$ cat src/rtl/cpu_pkg.sv
// Definitions shared by the multicycle controller, the datapath and the memory bus interface.
package cpu_pkg;

  localparam int WORD_W = 16;

  typedef enum logic [1:0] {
    IDLE = 2'd0,
    RD   = 2'd1,
    WR   = 2'd2,
    DONE = 2'd3
  } bus_state_t;

  // Opcodes decoded by the controller.
  localparam logic [5:0] OP_RTYPE = 6'b000000;
  localparam logic [5:0] OP_J     = 6'b000010;
  localparam logic [5:0] OP_BEQ   = 6'b000100;
  localparam logic [5:0] OP_ADDI  = 6'b001000;
  localparam logic [5:0] OP_LW    = 6'b100011;
  localparam logic [5:0] OP_SW    = 6'b101011;

endpackage

$ cat src/rtl/mem_timeout_counter.sv
// 8-bit wait counter for the bus interface watchdog; flags when the programmed limit is reached.
module mem_timeout_counter #(
  parameter logic [7:0] LIMIT = 8'd255
) (
  input  logic clk,
  input  logic reset_n,
  input  logic clear,
  input  logic enable,
  output logic at_limit
);

  logic [7:0] count;

  assign at_limit = (count == LIMIT);

  // NOTE: sequential state uses non-blocking assignments so every flop samples pre-edge values.
  always_ff @(posedge clk or negedge reset_n) begin
    if (!reset_n) begin
      count <= 8'd0;
    end else if (clear) begin
      count <= 8'd0;
    end else if (enable && !at_limit) begin
      count <= count + 8'd1;
    end
  end

endmodule

$ cat src/rtl/mem_bus_interface.sv
// Converts controller memory strobes into a handshaked 16-bit bus access, loading IR or MDR
// on read completion and pulsing done (and err on timeout or an illegal request).
module mem_bus_interface
  import cpu_pkg::*;
#(
  parameter int ADDR_W  = 16,
  parameter int DATA_W  = WORD_W,
  parameter int TIMEOUT = 255
) (
  input  logic              clk,
  input  logic              reset_n,
  input  logic              mem_read,
  input  logic              mem_write,
  input  logic              iord,
  input  logic              ir_write,
  input  logic [ADDR_W-1:0] pc,
  input  logic [ADDR_W-1:0] alu_addr,
  input  logic [DATA_W-1:0] wdata,
  output logic              read_m,
  output logic              write_m,
  output logic [ADDR_W-1:0] address,
  output logic [DATA_W-1:0] bus_wdata,
  output logic              bus_oe,
  input  logic [DATA_W-1:0] bus_rdata,
  input  logic              input_ready,
  input  logic              ack_output,
  output logic [DATA_W-1:0] ir,
  output logic [DATA_W-1:0] mdr,
  output logic              busy,
  output logic              done,
  output logic              err
);

  bus_state_t state, state_next;
  logic       target_ir;
  logic       at_limit;
  logic       rd_req, wr_req, bad_req;
  logic       rd_hs, wr_hs, timeout_abort;

  assign rd_req  = mem_read & ~mem_write;
  assign wr_req  = mem_write & ~mem_read;
  assign bad_req = mem_read & mem_write;

  // input_ready only counts in RD and ack_output only in WR.
  assign rd_hs = (state == RD) && input_ready;
  assign wr_hs = (state == WR) && ack_output;

  // A handshake on the limit cycle wins over the watchdog.
  assign timeout_abort = busy && at_limit && !(rd_hs || wr_hs);

  // Strobes are decoded from the state register alone, never from inputs.
  assign read_m  = (state == RD);
  assign write_m = (state == WR);
  assign bus_oe  = (state == WR);
  assign busy    = (state == RD) || (state == WR);
  assign done    = (state == DONE);

  mem_timeout_counter #(
    .LIMIT (8'(TIMEOUT))
  ) u_timeout (
    .clk      (clk),
    .reset_n  (reset_n),
    .clear    (!busy),
    .enable   (busy),
    .at_limit (at_limit)
  );

  always_ff @(posedge clk or negedge reset_n) begin
    if (!reset_n) state <= IDLE;
    else          state <= state_next;
  end

  // NOTE: next-state gets a default before the case so no path leaves it unassigned (no latch).
  always_comb begin
    state_next = state;
    unique case (state)
      IDLE:    if (rd_req) state_next = RD;
               else if (wr_req) state_next = WR;
      RD:      if (input_ready || at_limit) state_next = DONE;
      WR:      if (ack_output || at_limit) state_next = DONE;
      DONE:    state_next = IDLE;
      default: state_next = IDLE;
    endcase
  end

  // NOTE: every register here has a reset value, so an abandoned access leaves nothing stale.
  always_ff @(posedge clk or negedge reset_n) begin
    if (!reset_n) begin
      address   <= '0;
      bus_wdata <= '0;
      target_ir <= 1'b0;
      ir        <= '0;
      mdr       <= '0;
      err       <= 1'b0;
    end else begin
      err <= ((state == IDLE) && bad_req) || timeout_abort;
      if ((state == IDLE) && (rd_req || wr_req)) address <= iord ? alu_addr : pc;
      if ((state == IDLE) && rd_req) target_ir <= ir_write;
      if ((state == IDLE) && wr_req) bus_wdata <= wdata;
      if (rd_hs) begin
        if (target_ir) ir  <= bus_rdata;
        else           mdr <= bus_rdata;
      end
    end
  end

endmodule

$ cat config.mk
export PLATFORM = asap7
export DESIGN_NAME = mem_bus_interface
export DESIGN_NICKNAME = d
export VERILOG_FILES = /design/src/rtl/cpu_pkg.sv /design/src/rtl/mem_timeout_counter.sv /design/src/rtl/mem_bus_interface.sv
export SDC_FILE = /design/constraint.sdc
export NUM_CORES = 1
export LEC_CHECK = 0
export BUFFER_PORTS_ARGS = -buffer_cell BUFx4_ASAP7_75t_R
export CAP_MARGIN = 5
export CORE_AREA = 3 3 12.9 13.1
export CORNER = BC
export CTS_CLUSTER_DIAMETER = 50
export DETAILED_ROUTE_END_ITERATION = 6
export DIE_AREA = 0 0 15.9 16.1
export GPL_ROUTABILITY_DRIVEN = 0
export PLACE_DENSITY = 0.86
export SYNTH_ARGS = -nofsm -noshare
export SYNTH_HDL_FRONTEND = slang
export SYNTH_SLANG_ARGS = --single-unit
$ cat constraint.sdc
# times in ps, capacitances in fF
create_clock -name clk -period 520 [get_ports clk]
set_input_delay 26 -clock clk [delete_from_list [all_inputs] [get_ports clk]]
set_output_delay 26 -clock clk [all_outputs]
set_load 2 [all_outputs]
==> impl_metrics.toml, run 1 <==
[outcome]
status = "finished, final reports clean"

[timing]
rsz0062_at_grt = "false"
finalCritPeriodShare = 0.487
setup_viol_count_final = 0
slew_violations = 0
setup_tns_ps = 0
worst_slew_pin_slew_ps = 215
fin_ws_ps = 267
period_minus_slack_ps = 253
relSlewSlack = 0.329
fin_skew_ps = 4.71
hold_viol = 0
fmax_mhz = 3950

[floorplanning]
initial_utilization = 0.555
rows = 36
die_h_um = 16.1
core_area_um2 = 95.5
io_pins = 142
dieArea_um2 = 256
die_w_um = 15.9

[setup_path]
cpMaxStageDelayCell = "OR4x1"
start_kind = "flop"
cp-end-kind = "flop"
critPathKind = "flop to flop"
slowest_delay_ps = 97
crit_arrival_ps = 286
crit_path_max_fanout = 32
path_cells = "INVx1 -> OR4x1 -> NAND2x1 -> OA21x2"
required_ps = 553

[finish]
antenna_cells = 0
num-nets-final = 694
finish.utilization = 0.792
drive_gt1_frac = 0.413
nFillCells = 464
area.growth.synth_to_final_pct = 42.6

[synth]
synthesis.area_um2 = 53.0
synth_area_leader_cell = "DFFASRHQNx1"
synthArstFlopShare = 1.00
synth_top_area_share = 0.543
synthDistinctLibCells = 25
synth.most_common_cell = "INVx1"
synth.yosys.seq_area_share = 0.543
synth_commonest_cells = "INVx1 (92), DFFASRHQNx1 (76), NAND2x1 (51)"
ys_seq_elements = 76
synth_area_per_cell_um2 = 0.141
synth_cells = 375
synthFlopType = "DFFASRHQNx1"
synthTopCellsByArea = "DFFASRHQNx1 (54%), NAND2x1 (8.4%), INVx1 (7.6%), OA21x2 (6.7%), OA211x2 (4.2%)"
yosysWarnings = 1

[grt]
grt_pass1_wl_um = 2130
grt_pass1_vias = 4035
overflow = 0
grt_usage = 0.0665
grt_max_degree = 77

[pwr]
ir_worst_vdd_mv = 4.71
p_leak_nw = 38.9
p_per_area_nw_per_um2 = 15100

[clock_network]
cts.clk_slew.worst_paths_ps = 28
htreeDepth = 3
cts_tree = "done"
numCtsBuffers = 9
cts_sinks = 76
clockBufferDepth = 2
cts_root_buf = "BUFx2"
clk_latency_ps = 48

[job]
maxCapViolCount = 0

[routing]
drt-pass1-iter-count = 4
dr_wl_m3_um = 676
m4_length_um = 208
m2_length_um = 360
via_count = 4175
drtIter0Drc = 113
top_layer = "M5"
drc = 0
vias_per_cell = 5.97
wl_per_cell_um = 2.04
ant_nets = 0
routed_wl_um = 1420

[placement]
port_buffers = 141
place_hpwl_um = 1120
dpl_worst_slack_ps = 280

[min_path]
hp-class = "input port to asynchronous set/reset pin"
-- final cells by class --
class                      count  area, um2  share of cell area
clock inverter                 4      0.365             0.00482
clock buffer                  12       1.14              0.0150
tie                           76       3.32              0.0440
sequential                    76       28.8               0.381
timing repair buffer         177       17.0               0.225
multi-input combinational    190       18.8               0.249
tap                           72       2.10              0.0278
inverter                      92       4.02              0.0532
-- flip-flops by register name, indices dropped and copies added, names as in the netlist --
name / cells
address: 16
bus_wdata: 16
ir: 16
mdr: 16
u_timeout.count: 8
state: 2
err: 1
target_ir: 1
-- critical path: cells and delay by family, from the launching register on --
| kind | cells | cell delay (ps) |
|---|---|---|
| AO/OA/AOI/OAI | 1 | 19 |
| buffers and inverters | 1 | 19 |
| flip-flops | 1 | 61 |
| AND/OR/NAND/NOR | 2 | 125 |
-- metal layers --
layer  global-route usage  vias up
M7                      0        -
M6                      0        0
M1                      -     1575
M3                  0.131      293
M4                 0.0413      122
M2                  0.105     2185
M5                 0.0518        0
-- cells by family after synthesis --
kind of cell | Yosys count | synth area share
AO/OA/AOI/OAI | 97 | 0.192
XOR/XNOR | 2 | 0.00605
buffers and inverters | 108 | 0.100
flip-flops | 76 | 0.543
other | 1 | 0.000825
AND/OR/NAND/NOR | 91 | 0.157
-- final timing paths --
kind,start,end,slack (ps),cells after the start
min,reset_n,address[9]$_DFFE_PN0P_,0.5,2
max in group asynchronous,reset_n,bus_wdata[8]$_DFFE_PN0P_,461,2
min reg2reg,address[0]$_DFFE_PN0P_,address[0]$_DFFE_PN0P_,40,1
min in group clk,wdata[11],bus_wdata[11]$_DFFE_PN0P_,4,3
max reg2reg,state[1]$_DFFE_PN0P_,ir[1]$_DFFE_PN0P_,267,4
max,state[1]$_DFFE_PN0P_,ir[1]$_DFFE_PN0P_,267,4
-- cell usage in the layout, fill, tap and decap left out, drive strengths merged --
master | synthesis | routed
OA21 | 35 | 35
NAND2 | 51 | 51
AND3 | 5 | 5
DFFASRHQN | 76 | 76
OA211 | 19 | 19
AO21 | 22 | 22
BUF | 16 | 189
TIEHI | 1 | 76
OAI21 | 2 | 2
XOR2 | 2 | 2
OR3 | 2 | 2
NOR2 | 21 | 21
INV | 92 | 96
AO32 | 1 | 1
OR2 | 2 | 2
AO22 | 1 | 1
AND2 | 4 | 4
OR4 | 6 | 6
AOI21 | 17 | 17
-- metrics by stage --
stage	hold WS, ps	power, mW	std cells	area (um2)
after floorplan	9.10	0.779	450	56.3
after global placement	39.1	1.01	647	71.5
after detailed placement	39.2	1.02	647	71.5
after CTS	0.0350	1.15	698	75.5
after global routing	1.39	1.19	699	75.6
final	0.465	1.14	699	75.6
-- where the power goes --
part           internal (mW)  switching [mW]
Combinational          0.324           0.241
Sequential             0.360          0.0841
Clock                 0.0526          0.0800
-- timing repair --
item / CTS / global route
hold endpoints to repair: 52 / 1
resized for setup: 0 / 0
setup buffers: 0 / 0
hold buffers: 35 / 1
No activity file was read; power rests on OpenSTA's default activity.
==> run 2: changes to the inputs <==
--- a/config.mk
+++ b/config.mk
@@ -5,15 +5,16 @@
 export SDC_FILE = /design/constraint.sdc
 export NUM_CORES = 1
 export LEC_CHECK = 0
+export ABC_AREA = 1
 export BUFFER_PORTS_ARGS = -buffer_cell BUFx4_ASAP7_75t_R
 export CAP_MARGIN = 5
-export CORE_AREA = 3 3 12.9 13.1
+export CORE_AREA = 3 3 14.2 14.4
 export CORNER = BC
 export CTS_CLUSTER_DIAMETER = 50
 export DETAILED_ROUTE_END_ITERATION = 6
-export DIE_AREA = 0 0 15.9 16.1
+export DIE_AREA = 0 0 17.2 17.4
 export GPL_ROUTABILITY_DRIVEN = 0
-export PLACE_DENSITY = 0.86
+export PLACE_DENSITY = 0.77
 export SYNTH_ARGS = -nofsm -noshare
 export SYNTH_HDL_FRONTEND = slang
 export SYNTH_SLANG_ARGS = --single-unit
==> constraint.sdc (replaced) <==
# times in ps, capacitances in fF
create_clock -name clk -period 220 [get_ports clk]
set_input_delay 11 -clock clk [delete_from_list [all_inputs] [get_ports clk]]
set_output_delay 11 -clock clk [all_outputs]
set_load 2 [all_outputs]
==> run 2 against run 1 <==
Net effect:
- flip-flop and latch count unchanged
- utilization down 13 points
- non-clock buffer count increased by 27
- worst hold slack better by 1.9 ps
- sequential power is 110% higher
==> impl_metrics.toml, run 2 <==
[outcome]
status = "finished, final reports clean"

[floorplanning]
rows = 41
core_area_um2 = 123
io_pins = 142
dieArea_um2 = 299
initial_utilization = 0.467
die_w_um = 17.2
die_h_um = 17.4

[clock_network]
cts_root_buf = "BUFx4"
cts.clk_slew.worst_paths_ps = 19
cts_tree = "done"
cts_resized = 0
htreeDepth = 3
cts_sinks = 76
clockBufferDepth = 2
clk_latency_ps = 47
numCtsBuffers = 9

[finish]
drive_gt1_frac = 0.417
antenna_cells = 0
area.growth.synth_to_final_pct = 42.6
final_common_cell = "BUFx4"
finalInstanceArea_um2 = 81.9
num-nets-final = 755
final_cell_mix = "BUFx4 (150), INVx1 (91), DFFASRHQNx1 (76), TIEHIx1 (76), BUFx2 (57)"

[pwr]
switchingPower_mw = 0.991
p_clk_frac = 0.150
p_int_mw = 1.80
p_comb_frac = 0.522
ir_worst_vdd_mv = 20.1
switching_share = 0.355
p_per_area_nw_per_um2 = 34100
p_leak_nw = 39.7
seq_power_share = 0.328

[placement]
place_area_um2 = 75.5
port_buffers = 141
place_hpwl_um = 1190

[timing]
setup_tns_ps = 0
worst_slew_pin_slew_ps = 163
hold_slack_ps = 2.41
relSlewSlack = 0.490
slew_violations = 0
rsz0062_at_grt = "false"
finalCritPeriodShare = 0.947
fin_skew_ps = 3.66
hold_viol = 0
period_minus_slack_ps = 208
fmax_mhz = 4800
setup_viol_count_final = 0

[setup_path]
path_buf_inv = 3
start_kind = "flop"
worstSetupPathDepth = 5
crit_arrival_ps = 197
slowest_delay_ps = 54
cp-end-kind = "output pin"
critPathKind = "flop to output pin"
crit_path_max_fanout = 6
ff2ff_path_depth = 4
required_ps = 209
crit_top_cell = "NOR2x2"
path_cells = "BUFx3 -> NOR2x2 -> NOR2x2 -> INVx3 -> BUFx4"
cp_top_family = "buffers and inverters"
cpMaxStageDelayCell = "DFFASRHQNx1"

[grt]
grt_pass1_wl_um = 2250
grt_pass1_vias = 4268
overflow = 0
grt_usage = 0.0599
grt_max_degree = 77

[synth]
yosysWarnings = 1
synth.yosys.seq_area_share = 0.501
ys_seq_elements = 76
synth_top_area_share = 0.501
synthTopCellsByArea = "DFFASRHQNx1 (50%), NOR2x1 (8.4%), AO21x2 (6.9%), INVx1 (6.9%), AO21x1 (6.7%)"
synthArstFlopShare = 1.00
synth.most_common_cell = "INVx1"
synthFlopType = "DFFASRHQNx1"
synth_area_leader_cell = "DFFASRHQNx1"
synth_cells = 414
synthDistinctLibCells = 29
synthesis.area_um2 = 57.5
synth_area_per_cell_um2 = 0.139
synth_commonest_cells = "INVx1 (91), DFFASRHQNx1 (76), NOR2x1 (55)"

[routing]
drtIter0Drc = 129
routed_wl_um = 1510
drc = 0
ant_nets = 0
via_count = 4358
vias_per_cell = 5.66
wl_per_cell_um = 1.96
drt-pass1-iter-count = 4

[min_path]
min_path_cells = 5
hp-class = "input port to flop"

[job]
maxCapViolCount = 0
==> run 2: changes by cell type in the layout (fill, tap and decap cells not counted), moves of 9 or more <==
| cell | before | now |
|---|---|---|
| OA21x2 | 35 | 4 |
| AND3x1 | 4 | 34 |
| OA211x2 | 19 | 0 |
| NOR2x1 | 20 | 55 |
| AOI21x1 | 17 | 4 |
| BUFx2 | 46 | 57 |
| NAND2x1 | 51 | 13 |
| BUFx4 | 141 | 150 |
| AO21x2 | 0 | 39 |
| AO21x1 | 22 | 44 |
==> run 2: worst paths after layout <==
check | endpoint | slack (ps) | startpoint
setup / recovery | busy | 12 | state[0]$_DFFE_PN0P_
hold / removal | address[7]$_DFFE_PN0P_ | 2 | pc[7]
setup reg to reg | ir[9]$_DFFE_PN0P_ | 20 | state[1]$_DFFE_PN0P_
hold reg to reg | u_timeout.count[7]$_DFFE_PN0P_ | 41 | u_timeout.count[7]$_DFFE_PN0P_
max in group asynchronous | bus_wdata[7]$_DFFE_PN0P_ | 165 | reset_n
min in group asynchronous | bus_wdata[10]$_DFFE_PN0P_ | 5 | reset_n
==> run 2: cell type report <==
class | instances | area [um2]
Multi-Input combinational cell | 222 | 21.9
Clock inverter | 3 | 0.277
Tie cell | 76 | 3.32
Inverter | 94 | 4.23
Timing Repair Buffer | 204 | 19.1
Sequential cell | 76 | 28.8
Fill cell | 629 | 41.2
Tap cell | 82 | 2.39
Clock buffer | 13 | 1.85
==> run 2: layer usage <==
metal	wire, um	part of all wire	GRT usage
M5	147	0.098	0.0360
M7	0	0	0
M2	441	0.29	0.100
M3	665	0.44	0.111
M6	0	0	0
M4	251	0.17	0.0503
==> run 2: kinds of logic (layout without fill, tap and decap cells) <==
kind of cell,count (synthesis),after routing,share of synthesized area
buffers and inverters,115,314,0.116
DFF,76,76,0.501
xor gates and xnor gates,7,7,0.0195
AOI/OAI and AO/OA,95,95,0.160
other,1,76,0.000761
and+or+nand+nor,120,120,0.202
==> run 2: tightest hold or removal path, cell delays in order <==
cell and delay [ps]:
BUFx4 16, NOR2x1 6, AO21x1 11, NOR2x1 7
AO21x1 13
==> run 2: stage by stage <==
stage           util  instances  total power [mW]  setup slack (ps)
6_report       0.665        770              2.79              11.7
5_1_grt        0.665        770              2.90              3.34
4_1_cts        0.665        769              2.82              10.4
3_5_place_dp   0.613        695              2.37              26.2
3_3_place_gp   0.613        695              2.36              30.8
2_1_floorplan      -        489              1.85              61.3
==> run 2: power groups by stage <==
stage / clock network, mW / registers (mW) / logic (mW)
after detailed placement: 0 / 0.935 / 1.44
after floorplan: 0 / 0.907 / 0.947
final: 0.419 / 0.916 / 1.46
after CTS: 0.424 / 0.916 / 1.48
after global placement: 0 / 0.931 / 1.43
after global routing: 0.439 / 0.925 / 1.54
==> run 2: what timing repair did <==
item,in CTS,in global routing
setup buffers,2,0
endpoints found under the hold margin,126,5
hold buffers,56,1
setup endpoints to repair,1,0
